## config.mk

```make
export PLATFORM = asap7
export DESIGN_NAME = frame_reader
export DESIGN_NICKNAME = d
export VERILOG_FILES = /design/src/rtl/frame_reader.sv
export SDC_FILE = /design/constraint.sdc
export NUM_CORES = 1
export LEC_CHECK = 0
export BUFFER_PORTS_ARGS = -buffer_cell BUFx2_ASAP7_75t_R
export CORE_MARGIN = 1
export CORE_UTILIZATION = 30
export CORNER = TC
export CTS_CLUSTER_DIAMETER = 8
export DETAILED_ROUTE_END_ITERATION = 6
export PLACE_DENSITY = 0.49
export RECOVER_POWER = 25
export SLEW_MARGIN = 20
export SYNTH_ARGS = -nofsm -noshare
export SYNTH_HDL_FRONTEND = slang
export SYNTH_SLANG_ARGS = --single-unit
```

## constraint.sdc

```tcl
# times in ps, capacitances in fF
create_clock -name clk -period 540 [get_ports clk]
set_clock_uncertainty 5 [all_clocks]
set_input_delay 27 -clock clk [delete_from_list [all_inputs] [get_ports clk]]
set_output_delay 27 -clock clk [all_outputs]
set_load 2 [all_outputs]
```

## src/rtl/frame_reader.sv

```systemverilog
// Streams a stored frame out of SDRAM through a small pixel FIFO to a display-side consumer.
// Optional pixel coordinate outputs are enabled by defining FRAME_READER_COORD_EN.
module frame_reader #(
  parameter int IMG_WIDTH  = 320,
  parameter int IMG_HEIGHT = 240,
  parameter int DATA_WIDTH = 16,
  parameter int FIFO_DEPTH = 16,
  parameter int RD_MARGIN  = 4
) (
  input  logic                  clk,
  input  logic                  rst_n,
  input  logic                  start_reading,
  input  logic                  sdram_ready,
  input  logic                  sdram_rx_valid,
  input  logic [DATA_WIDTH-1:0] sdram_data,
  input  logic                  pixel_req,
  output logic                  enable_read_mode,
  output logic [2:0]            pixel_out,
  output logic                  pixel_valid,
  output logic                  frame_done,
  output logic                  overflow,
  output logic                  underflow
`ifdef FRAME_READER_COORD_EN
  ,
  output logic [$clog2(IMG_WIDTH)-1:0]  pixel_x,
  output logic [$clog2(IMG_HEIGHT)-1:0] pixel_y
`endif
);

  localparam int IMG_SIZE = IMG_WIDTH * IMG_HEIGHT;
  localparam int PTR_W    = $clog2(FIFO_DEPTH);
  localparam int CNT_W    = PTR_W + 1;
  localparam int RX_W     = 18;

  typedef enum logic [2:0] {
    S_IDLE,
    S_WAIT_READY,
    S_READING,
    S_DRAIN,
    S_DONE
  } state_t;

  state_t            state_q, state_d;
  logic [RX_W-1:0]   rx_cnt_q, rx_cnt_d;
  logic [PTR_W-1:0]  wr_ptr_q, wr_ptr_d;
  logic [PTR_W-1:0]  rd_ptr_q, rd_ptr_d;
  logic [CNT_W-1:0]  count_q, count_d;
  logic              enable_q, enable_d;
  logic [2:0]        pixel_out_q, pixel_out_d;
  logic              pixel_valid_q, pixel_valid_d;
  logic              frame_done_q, frame_done_d;
  logic              overflow_q, overflow_d;
  logic              underflow_q, underflow_d;
  logic [2:0]        mem_q [FIFO_DEPTH];

  logic push, pop, full, store, start_frame;

  assign push        = (state_q == S_READING) && sdram_rx_valid;
  assign pop         = pixel_req && (count_q != '0);
  assign full        = (count_q == CNT_W'(FIFO_DEPTH));
  // A pop in the same cycle frees the slot, so a full FIFO can still take the word.
  assign store       = push && (!full || pop);
  assign start_frame = (state_q == S_IDLE) && start_reading;

`ifdef FRAME_READER_COORD_EN
  localparam int X_W = $clog2(IMG_WIDTH);
  localparam int Y_W = $clog2(IMG_HEIGHT);

  logic [X_W-1:0] col_q, col_d, pixel_x_q, pixel_x_d;
  logic [Y_W-1:0] row_q, row_d, pixel_y_q, pixel_y_d;

  always_comb begin
    col_d     = col_q;
    row_d     = row_q;
    pixel_x_d = pixel_x_q;
    pixel_y_d = pixel_y_q;
    if (start_frame) begin
      col_d     = '0;
      row_d     = '0;
      pixel_x_d = '0;
      pixel_y_d = '0;
    end else if (pop) begin
      pixel_x_d = col_q;
      pixel_y_d = row_q;
      if (col_q == X_W'(IMG_WIDTH - 1)) begin
        col_d = '0;
        row_d = (row_q == Y_W'(IMG_HEIGHT - 1)) ? '0 : row_q + Y_W'(1);
      end else begin
        col_d = col_q + X_W'(1);
      end
    end
  end

  always_ff @(posedge clk or negedge rst_n) begin
    if (!rst_n) begin
      col_q     <= '0;
      row_q     <= '0;
      pixel_x_q <= '0;
      pixel_y_q <= '0;
    end else begin
      col_q     <= col_d;
      row_q     <= row_d;
      pixel_x_q <= pixel_x_d;
      pixel_y_q <= pixel_y_d;
    end
  end

  assign pixel_x = pixel_x_q;
  assign pixel_y = pixel_y_q;
`endif

  always_comb begin
    // NOTE: every combinational output gets a default first so no path infers a latch.
    state_d       = state_q;
    rx_cnt_d      = rx_cnt_q;
    wr_ptr_d      = wr_ptr_q;
    rd_ptr_d      = rd_ptr_q;
    count_d       = count_q;
    pixel_out_d   = pixel_out_q;
    pixel_valid_d = pop;
    overflow_d    = overflow_q;
    underflow_d   = underflow_q;

    case (state_q)
      S_IDLE:       if (start_reading) state_d = S_WAIT_READY;
      S_WAIT_READY: if (sdram_ready) state_d = S_READING;
      S_READING:    if (push && (rx_cnt_q == RX_W'(IMG_SIZE - 1))) state_d = S_DRAIN;
      S_DRAIN:      if (count_q == '0) state_d = S_DONE;
      S_DONE:       state_d = S_IDLE;
      default:      state_d = S_IDLE;
    endcase

    if (start_frame) rx_cnt_d = '0;
    else if (push)   rx_cnt_d = rx_cnt_q + RX_W'(1);

    if (store) wr_ptr_d = wr_ptr_q + PTR_W'(1);
    if (pop) begin
      rd_ptr_d    = rd_ptr_q + PTR_W'(1);
      pixel_out_d = mem_q[rd_ptr_q];
    end

    case ({store, pop})
      2'b10:   count_d = count_q + CNT_W'(1);
      2'b01:   count_d = count_q - CNT_W'(1);
      default: count_d = count_q;
    endcase

    // Looking at next-cycle occupancy keeps RD_MARGIN slots free for words already in flight.
    enable_d = (state_q == S_READING) && (state_d == S_READING) &&
               ((CNT_W'(FIFO_DEPTH) - count_d) > CNT_W'(RD_MARGIN));

    frame_done_d = (state_d == S_DONE);

    if (start_frame) begin
      overflow_d  = 1'b0;
      underflow_d = 1'b0;
    end else begin
      if (push && full && !pop)          overflow_d  = 1'b1;
      if (pixel_req && (count_q == '0))  underflow_d = 1'b1;
    end
  end

  always_ff @(posedge clk or negedge rst_n) begin
    if (!rst_n) begin
      state_q       <= S_IDLE;
      rx_cnt_q      <= '0;
      wr_ptr_q      <= '0;
      rd_ptr_q      <= '0;
      count_q       <= '0;
      enable_q      <= 1'b0;
      pixel_out_q   <= '0;
      pixel_valid_q <= 1'b0;
      frame_done_q  <= 1'b0;
      overflow_q    <= 1'b0;
      underflow_q   <= 1'b0;
    end else begin
      // NOTE: sequential state uses non-blocking assignments so all flops update together.
      state_q       <= state_d;
      rx_cnt_q      <= rx_cnt_d;
      wr_ptr_q      <= wr_ptr_d;
      rd_ptr_q      <= rd_ptr_d;
      count_q       <= count_d;
      enable_q      <= enable_d;
      pixel_out_q   <= pixel_out_d;
      pixel_valid_q <= pixel_valid_d;
      frame_done_q  <= frame_done_d;
      overflow_q    <= overflow_d;
      underflow_q   <= underflow_d;
    end
  end

  // NOTE: the storage array has no reset; reset empties the FIFO through the pointers and count.
  always_ff @(posedge clk) begin
    if (store) mem_q[wr_ptr_q] <= sdram_data[2:0];
  end

  assign enable_read_mode = enable_q;
  assign pixel_out        = pixel_out_q;
  assign pixel_valid      = pixel_valid_q;
  assign frame_done       = frame_done_q;
  assign overflow         = overflow_q;
  assign underflow        = underflow_q;

endmodule

```

==> flow_summary.json, run 1 <==
{
  "status": "complete, but fails checks",
  "violations": "hold timing",
  "period_needed_ps": 445,
  "cellLeakagePower_nw": 50.8,
  "start_kind": "register",
  "maxSlewViolCount": 0,
  "mostFrequentLayoutCell": "NAND2x1",
  "gp_congestion": 0.521,
  "multi_input_area_um2": 31.4,
  "drc_errors": 0,
  "cp_slowest_cell": "DFFASRHQNx1",
  "r2r_end": "enable_read_mode$_DFF_PN0_",
  "clkSlewWorstSetupHoldPaths_ps": 29,
  "cpPeakStageDelay_ps": 82,
  "drt-initial-drc-count": 40,
  "fmax_mhz": 2240,
  "grt_max_degree": 52,
  "drv_cap": 0,
  "rows": 54,
  "via_count": 4244,
  "cts_tree": "built",
  "io_buffers": 16,
  "required_ps": 582,
  "worstSkewPairLatency_ps": 67,
  "arrival_ps": 488,
  "grt_first_pass_wirelength_um": 1940,
  "critPathCaptureType": "register",
  "peakVddDrop_uv": 2090,
  "core-area_um2": 214,
  "yosysTopAreaCell": "DFFASRHQNx1",
  "setup_violations": 0,
  "hold_ws_ps": -1.30,
  "fin_nets": 549,
  "die-area_um2": 281,
  "h-tree-depth": 3,
  "n_antenna_cell": 0,
  "avgSynthCellArea_um2": 0.136,
  "fin_cells": 639,
  "yosys-top-cells-area": "DFFASRHQNx1 24%, DFFHQNx1 21%, NAND2x1 10%",
  "ff_latch_area_um2": 29.5,
  "m4_wirelength_um": 65,
  "drive_gt1_share_pct": 28.2,
  "worstRegToRegCells": 11,
  "routedWlPerCell_um": 1.87,
  "dp_hpwl_um": 838,
  "synth_top_cell_area_share_pct": 23.8,
  "worstSetupPathType": "reg -> reg",
  "ant_nets": 0,
  "wl_m3_um": 617,
  "dr.pass1.iters": 3,
  "critical_path.most_common_cell": "AND5x1",
  "areaGrowthSynthToFinish_pct": 9.92,
  "start_util_pct": 30.5,
  "max_slew.worst_pin.slew_ps": 188,
  "cts_root_buffer": "BUFx4",
  "postCtsSetupBuffers": 0,
  "rsz0062_at_grt": "no",
  "r2r_slack_ps": 95,
  "ys_seq_elements": 89,
  "setup-tns-final_ps": 0,
  "layout_common_cells": "75 x NAND2x1, 52 x INVx1, 48 x DFFHQNx1",
  "grt.total_usage_pct": 5.36,
  "min_period_over_period_pct": 82.5,
  "hold_violations": 4,
  "hp-class": "in -> async",
  "path_cells": "AND5x1 -> OR2x2 -> INVx3 -> AND2x2 -> FAx1 -> INVx1 -> AND5x1 -> AO33x2 -> XNOR2x2 -> OA21x2 -> AOI221x1",
  "io_pins": 30,
  "die_h_um": 16.8,
  "ctsResizeCount": 0,
  "netlist_area_um2": 65.3,
  "p_per_area_nw_per_um2": 12500,
  "yosysWarningCount": 1,
  "fillers": 1030,
  "place_ws_ps": 98.4,
  "max-slew-margin-rel_pct": 41.2,
  "vias_per_cell": 6.64,
  "die_width_um": 16.8,
  "place_inst": 619,
  "worstReg2RegStart": "count_q[0]$_DFF_PN0_",
  "ys_seq_area_share_pct": 45.2,
  "max-clock-path-buffers": 2,
  "detail_route.wirelength_um": 1190,
  "crit_fanout": 10,
  "cts_made_buffers": 9,
  "worst_slack_ps": 94.6,
  "syn_inst": 479,
  "gr-total-overflow": 0,
  "m2_length_um": 484,
  "cts.sinks": 89,
  "grt_pass1_vias": 3959,
  "synth_cell_types": 33
}
==> timing repair <==
| item | CTS | global route |
|---|---|---|
| endpoints found under the hold margin | 43 | 2 |
| setup endpoints to repair | 0 | 0 |
| hold buffers | 3 | 1 |
==> power breakdown <==
group / switching [mW] / internal [mW] / total, mW / leakage [nW]
sequential: 0.0840 / 0.315 / 0.399 / 17.4
clock: 0.0704 / 0.0476 / 0.118 / 2.09
combinational: 0.171 / 0.212 / 0.383 / 31.3
==> flip-flops by register name, summed over array words and instances, names as in the netlist <==
register	cells
mem_q	48
rx_cnt_q	18
count_q	5
rd_ptr_q	4
wr_ptr_q	4
pixel_out	3
state_q	2
enable_read_mode	1
frame_done	1
overflow	1
pixel_valid	1
underflow	1
==> worst max-delay path: cells and delay by family, from the launching register on <==
kind            cells  cell delay (ps)
buf+inv             2               40
simple gates        4              163
fa+ha+maj           1               33
compound gates      3               72
flops               1               82
xor+xnor            1               28
==> Yosys cell counts <==
master,number
BUFx6f,1
BUFx2,24
AND5x1,8
NOR3x1,1
INVx2,1
OA21x2,44
OA211x2,28
XOR2x2,6
INVx3,1
AOI21x1,1
AND3x1,18
NOR2x1,14
AO33x2,1
OA31x2,1
NAND2x1,75
AND4x1,3
INVx1,52
AOI211x1,1
AND2x2,12
AND2x4,2
OR2x2,8
FAx1,1
OAI21x1,10
OR5x1,9
AO21x1,15
TIEHIx1,1
AND3x2,1
XNOR2x2,8
AOI221x1,1
OR4x1,16
DFFHQNx1,48
OR3x1,26
DFFASRHQNx1,41
==> how the worst max path moves through the flow <==
stage	start	end	slack, ps	cells after the start
2_1_floorplan	count_q[0]$_DFF_PN0_	enable_read_mode$_DFF_PN0_	128	12
3_3_place_gp	count_q[0]$_DFF_PN0_	enable_read_mode$_DFF_PN0_	101	11
3_5_place_dp	count_q[0]$_DFF_PN0_	enable_read_mode$_DFF_PN0_	98	11
4_1_cts	count_q[0]$_DFF_PN0_	enable_read_mode$_DFF_PN0_	98	11
5_1_grt	count_q[0]$_DFF_PN0_	enable_read_mode$_DFF_PN0_	81	11
6_report	count_q[0]$_DFF_PN0_	enable_read_mode$_DFF_PN0_	95	11
==> routing by layer <==
| metal | track usage (%) | share of wire [%] | up-vias |
|---|---|---|---|
| M6 | 0 | 0 | 0 |
| M1 | - | - | 1683 |
| M2 | 12.0 | 41 | 2397 |
| M3 | 11.1 | 52 | 144 |
| M4 | 1.82 | 5.5 | 20 |
| M7 | 0 | 0 | - |
| M5 | 1.17 | 2.0 | 0 |
==> kinds of logic after synthesis <==
logic type      count (synthesis)  synth area share (%)
compound gates                102                  17.0
fa+ha+maj                       1                 0.313
other cells                     1                0.0670
simple gates                  193                  27.4
flops                          89                  45.2
xor+xnor                       14                  3.44
buf+inv                        79                  6.59
==> metrics by stage <==
step	total power [mW]	cell area [um^2]	utilization, %
3_5_place_dp	0.791	69.5	32.5
5_1_grt	0.938	71.8	33.5
6_report	0.901	71.8	33.5
3_3_place_gp	0.788	69.5	32.5
4_1_cts	0.906	71.7	33.5
2_1_floorplan	0.751	67.0	-
==> final cells by class <==
type	instances	share of cell area [%]
Clock buffer	12	1.83
Timing Repair Buffer	21	2.15
Sequential cell	89	41.2
Tap cell	108	4.39
Clock inverter	4	0.853
Multi-Input combinational cell	310	43.8
Inverter	54	3.35
Tie cell	41	2.50
Power figures use the tool's default switching activity.
==> run 2, diff against run 1 <==
--- a/config.mk
+++ b/config.mk
@@ -5,6 +5,7 @@
 export SDC_FILE = /design/constraint.sdc
 export NUM_CORES = 1
 export LEC_CHECK = 0
+export ABC_AREA = 1
 export BUFFER_PORTS_ARGS = -buffer_cell BUFx2_ASAP7_75t_R
 export CORE_MARGIN = 1
 export CORE_UTILIZATION = 30
==> constraint.sdc (replaced) <==
# times in ps, capacitances in fF
create_clock -name clk -period 456 [get_ports clk]
set_clock_uncertainty 5 [all_clocks]
set_input_delay 22.8 -clock clk [delete_from_list [all_inputs] [get_ports clk]]
set_output_delay 22.8 -clock clk [all_outputs]
set_load 2 [all_outputs]
==> flow_summary.json, run 2 <==
{
  "worstSetupPathType": "reg -> reg",
  "seqPwrFrac_pct": 41.8,
  "ys_seq_area_share_pct": 44.8,
  "place_inst": 644,
  "syn_inst": 489,
  "power_switching_mw": 0.412,
  "grt_pass1_vias": 4048,
  "die_width_um": 16.8,
  "rsz0062_at_grt": "no",
  "peakVddDrop_uv": 2430,
  "synth_flop_cell": "DFFHQNx1",
  "cts_tree": "built",
  "max-slew-margin-rel_pct": 44.3,
  "hp-class": "in -> reg",
  "top_regs": "mem_q: 48 flops, rx_cnt_q: 18 flops, count_q: 5 flops",
  "io_buffers": 16,
  "netlist_area_um2": 66.0,
  "fmax_mhz": 2490,
  "yosys-top-cells-area": "DFFASRHQNx1 24%, DFFHQNx1 21%, AO21x1 10%",
  "ctsResizeCount": 0,
  "synth_cell_types": 34,
  "grt_max_degree": 42,
  "max_slew.worst_pin.slew_ps": 178,
  "cp_slowest_cell": "DFFASRHQNx1",
  "combPwrFrac_pct": 44.9,
  "period_needed_ps": 402,
  "io_pins": 30,
  "cts_root_buffer": "BUFx4",
  "routedWlPerCell_um": 1.82,
  "clkSlewWorstSetupHoldPaths_ps": 27,
  "vias_per_cell": 6.36,
  "crit_fanout": 7,
  "critical_path.most_common_cell": "INVx3",
  "layout_common_cells": "78 x AO21x1, 77 x NOR2x1, 56 x INVx1",
  "arrival_ps": 448,
  "ant_nets": 0,
  "clkPwrFrac_pct": 13.4,
  "n_antenna_cell": 0,
  "status": "complete, no violations",
  "synthArstFlopShare_pct": 46.1,
  "placed_cell_area_um2": 71.4,
  "p_int_mw": 0.664,
  "synth.top_cells.by_count": "78 x AO21x1, 77 x NOR2x1, 55 x INVx1",
  "ys_seq_elements": 89,
  "cts.sinks": 89,
  "h-tree-depth": 3,
  "critPathCaptureType": "register",
  "dr.pass1.iters": 3,
  "gp_congestion": 0.569,
  "cts_made_buffers": 9,
  "hold_ws_ps": 6.25,
  "path_cells": "INVx3 -> NOR2x1 -> NAND3x2 -> NAND2x2 -> INVx3 -> FAx1 -> AND4x1 -> INVx1 -> NAND3x1 -> NAND2x1 -> AND2x2 -> NOR2x2",
  "hold_violations": 0,
  "yosysMostFrequentCell": "AO21x1",
  "required_ps": 502,
  "setup_violations": 0,
  "drt-initial-drc-count": 62,
  "avgSynthCellArea_um2": 0.135,
  "fin_nets": 580,
  "cpPeakStageDelay_ps": 84,
  "rows": 54,
  "crit_family": "simple AND/OR/NAND/NOR gates",
  "die-area_um2": 283,
  "power.total_mw": 1.08,
  "fin_cells": 670,
  "min_period_over_period_pct": 88.1,
  "cellLeakagePower_nw": 49.7,
  "drc_errors": 0,
  "start_kind": "register",
  "grt_first_pass_wirelength_um": 1980,
  "setup-tns-final_ps": 0,
  "p_per_area_nw_per_um2": 14600,
  "regMostFlops": "mem_q",
  "worst-path-buf-inv": 3,
  "detail_route.wirelength_um": 1220,
  "drv_cap": 0,
  "largest_reg_flops": 48,
  "via_count": 4258,
  "gr-total-overflow": 0,
  "synth_top_cell_area_share_pct": 23.5,
  "start_util_pct": 30.6,
  "fin_area_um2": 73.9,
  "die_h_um": 16.8,
  "maxSlewViolCount": 0,
  "areaGrowthSynthToFinish_pct": 11.9,
  "max-clock-path-buffers": 2,
  "dp_hpwl_um": 886,
  "grt.total_usage_pct": 5.46,
  "switching_share_pct": 38.3,
  "worstSkewPairLatency_ps": 66,
  "drive_gt1_share_pct": 17.1,
  "mostFrequentLayoutCell": "AO21x1",
  "yosysWarningCount": 1,
  "core-area_um2": 216,
  "yosysTopAreaCell": "DFFASRHQNx1"
}
==> run 2: changes by cell type in the layout (fill, tap and decap cells not counted), sizes merged, moves of 8 or more <==
| cell | change |
|---|---|
| OA21 | -42 |
| AOI21 | +12 |
| XNOR2 | -8 |
| NAND2 | -46 |
| BUF | +11 |
| NOR2 | +66 |
| AND3 | +12 |
| OA211 | -15 |
| OR3 | -9 |
| OR4 | -14 |
| AO21 | +63 |
==> run 2: area by class of cell <==
cell class	instances	area (um^2)
clock inverter	3	0.190
tap	108	3.15
inverter	59	2.68
tie	41	1.79
fill	1028	142
timing repair buffer	31	2.33
clock buffer	13	1.57
multi-input combinational	326	32.6
sequential	89	29.5
==> run 2: cells by family after synthesis <==
| logic type | after synthesis | synth area share (%) |
|---|---|---|
| fa+ha+maj | 1 | 0.309 |
| other cells | 1 | 0.0663 |
| flops | 89 | 44.8 |
| xor+xnor | 9 | 2.19 |
| compound gates | 130 | 20.1 |
| buf+inv | 73 | 5.79 |
| simple gates | 186 | 26.8 |
==> run 2: worst paths after layout <==
| path | from | to | slack (ps) | cells after the start |
|---|---|---|---|---|
| setup / recovery | frame_done$_DFF_PN0_ | enable_read_mode$_DFF_PN0_ | 54 | 12 |
| hold / removal | start_reading | state_q[0]$_DFF_PN0_ | 6 | 4 |
| setup reg to reg | frame_done$_DFF_PN0_ | enable_read_mode$_DFF_PN0_ | 54 | 12 |
| hold reg to reg | rx_cnt_q[9]$_DFFE_PN0P_ | rx_cnt_q[9]$_DFFE_PN0P_ | 51 | 1 |
| max in group asynchronous | rst_n | count_q[2]$_DFF_PN0_ | 351 | 4 |
| min in group asynchronous | rst_n | enable_read_mode$_DFF_PN0_ | 14 | 3 |
==> run 2: power groups by stage <==
stage	registers, mW	clock network [mW]	logic [mW]
5_1_grt	0.457	0.154	0.511
3_5_place_dp	0.458	0	0.484
3_3_place_gp	0.459	0	0.480
6_report	0.450	0.144	0.483
2_1_floorplan	0.435	0	0.447
4_1_cts	0.450	0.147	0.487
==> run 2: per-stage QoR <==
step	util (%)	worst slack (ps)
after floorplan	-	76.4
after global placement	33.1	60.7
after detailed placement	33.1	55.5
after CTS	34.2	53.9
after global routing	34.2	37.2
final	34.2	54.5
==> run 2: timing repair <==
item	4_1_cts	5_1_grt
endpoints found under the hold margin	72	0
setup endpoints to repair	0	0
hold buffers	10	0
setup buffers	0	0
==> run 2: per-layer routing <==
layer  share of wire [%]  track usage, %  routed length, um  vias up
M7                     0               0                  0        -
M6                     0               0                  0        0
M5                   1.5            1.31                 18        0
M4                   4.8            1.54                 58       15
M3                    49            10.7                598      120
M2                    45            13.1                544     2398
M1                     -               -                  -     1725
==> run 2: worst min-delay path, cell delays in order <==
cell and delay, ps:
BUFx2 15, AND4x1 26, AOI211x1 18, OAI21x1 11
==> run 3, diff against run 2 <==
--- a/config.mk
+++ b/config.mk
@@ -6,7 +6,7 @@
 export NUM_CORES = 1
 export LEC_CHECK = 0
 export ABC_AREA = 1
-export BUFFER_PORTS_ARGS = -buffer_cell BUFx2_ASAP7_75t_R
+export BUFFER_PORTS_ARGS = -buffer_cell BUFx4_ASAP7_75t_R
 export CORE_MARGIN = 1
 export CORE_UTILIZATION = 30
 export CORNER = TC
==> flow_summary.json, run 3 (synthesis results as in run 2) <==
{
  "top_regs": "mem_q: 48 flops, rx_cnt_q: 18 flops, count_q: 5 flops",
  "regMostFlops": "mem_q",
  "postCtsSetupBuffers": 0,
  "worstSkewPairLatency_ps": 67,
  "setup-tns-final_ps": 0,
  "clkSlewWorstSetupHoldPaths_ps": 29,
  "cts_made_buffers": 9,
  "die_h_um": 16.8,
  "setup_violations": 0,
  "mostFrequentLayoutCell": "AO21x1",
  "maxSlewViolCount": 0,
  "required_ps": 504,
  "final_core_util_pct": 34.4,
  "cts.sinks": 89,
  "routedWlPerCell_um": 1.79,
  "max-slew-margin-rel_pct": 41.2,
  "drv_cap": 0,
  "areaGrowthSynthToFinish_pct": 12.4,
  "peakVddDrop_uv": 2860,
  "crit_fanout": 7,
  "drt-initial-drc-count": 93,
  "worstSetupPathType": "reg -> reg",
  "h-tree-depth": 3,
  "critPathCaptureType": "register",
  "core-area_um2": 216,
  "grt_pass1_vias": 3932,
  "layout_common_cells": "78 x AO21x1, 77 x NOR2x1, 55 x INVx1",
  "drc_errors": 0,
  "cts_root_buffer": "BUFx4",
  "gp_congestion": 0.551,
  "ctsResizeCount": 0,
  "max_slew.worst_pin.slew_ps": 188,
  "ant_nets": 0,
  "die-area_um2": 283,
  "start_kind": "register",
  "p_per_area_nw_per_um2": 14600,
  "start_util_pct": 30.6,
  "via_count": 4278,
  "hp-class": "in -> reg",
  "grt.total_usage_pct": 5.37,
  "drive_gt1_share_pct": 16.8,
  "arrival_ps": 447,
  "period_needed_ps": 398,
  "die_width_um": 16.8,
  "grt_max_degree": 42,
  "gr-total-overflow": 0,
  "vias_per_cell": 6.41,
  "min_period_over_period_pct": 87.3,
  "status": "complete, no violations",
  "grt_first_pass_wirelength_um": 1950,
  "largest_reg_flops": 48,
  "cellLeakagePower_nw": 50.6,
  "io_buffers": 16,
  "io_pins": 30,
  "hold_violations": 0,
  "dp_hpwl_um": 863,
  "cts_tree": "built",
  "rsz0062_at_grt": "no",
  "dr.pass1.iters": 4,
  "rows": 54,
  "max-clock-path-buffers": 2,
  "fin_nets": 577,
  "power.total_mw": 1.08,
  "detail_route.wirelength_um": 1190,
  "fmax_mhz": 2510,
  "n_antenna_cell": 0
}
[run 3: worst paths after layout]
check                                              from                         end  slack, ps  cells after the start
min in group asynchronous                         rst_n        count_q[2]$_DFF_PN0_         18                      3
max in group asynchronous                         rst_n    rx_cnt_q[14]$_DFFE_PN0P_        389                      3
worst min register to register  rx_cnt_q[9]$_DFFE_PN0P_     rx_cnt_q[9]$_DFFE_PN0P_         51                      1
worst min-delay path                        sdram_ready        state_q[0]$_DFF_PN0_          6                      5
worst max register to register     frame_done$_DFF_PN0_  enable_read_mode$_DFF_PN0_         58                     13
worst max-delay path               frame_done$_DFF_PN0_  enable_read_mode$_DFF_PN0_         58                     13
[run 3: report_power, final]
| group | leakage [nW] | switching, mW | internal (mW) |
|---|---|---|---|
| registers | 17.3 | 0.0865 | 0.363 |
| logic | 30.9 | 0.246 | 0.238 |
| clock network | 2.31 | 0.0835 | 0.0631 |
| total | 50.6 | 0.416 | 0.665 |
[run 3: layout make-up]
type	instances	area [um^2]
Multi-Input combinational cell	326	32.6
Sequential cell	89	29.5
Tie cell	41	1.79
Clock buffer	12	1.44
Tap cell	108	3.15
Fill cell	1009	142
Clock inverter	4	0.394
Timing Repair Buffer	28	2.57
Inverter	59	2.68
[run 3: metrics by stage]
stage          instance area [um^2]  instances  hold slack [ps]  worst slack, ps
3_5_place_dp                   71.7        643             42.4             58.6
3_3_place_gp                   71.7        643             42.3             60.8
2_1_floorplan                  67.8        529            -3.36             76.4
5_1_grt                        74.2        667             3.80             36.2
4_1_cts                        74.2        667             3.56             56.4
6_report                       74.2        667             6.26             57.9
[run 3: worst max-delay path: stages, from the launching register on]
cell and delay, ps:
DFFASRHQNx1 86, INVx3 14, NOR2x1 26, NAND3x2 30, NAND2x2 32, INVx3 16, FAx1 64, INVx1 17
OAI21x1 14, OAI21x1 14, NOR2x2 17, NAND3x1 20, OAI21x1 16, NOR2x2 11
[run 3: routing by layer]
| layer | global-route usage (%) | vias up | part of all wire (%) | wire, um |
|---|---|---|---|---|
| M7 | 0 | - | 0 | 0 |
| M1 | - | 1719 | - | - |
| M4 | 1.62 | 14 | 5.7 | 68 |
| M5 | 1.31 | 0 | 1.4 | 17 |
| M6 | 0 | 0 | 0 | 0 |
| M3 | 10.3 | 143 | 48 | 577 |
| M2 | 13.1 | 2402 | 44 | 528 |
[run 3: what timing repair did]
action | CTS | global route
endpoints found under the hold margin | 95 | 0
hold buffers | 8 | 0
setup endpoints to repair | 0 | 0
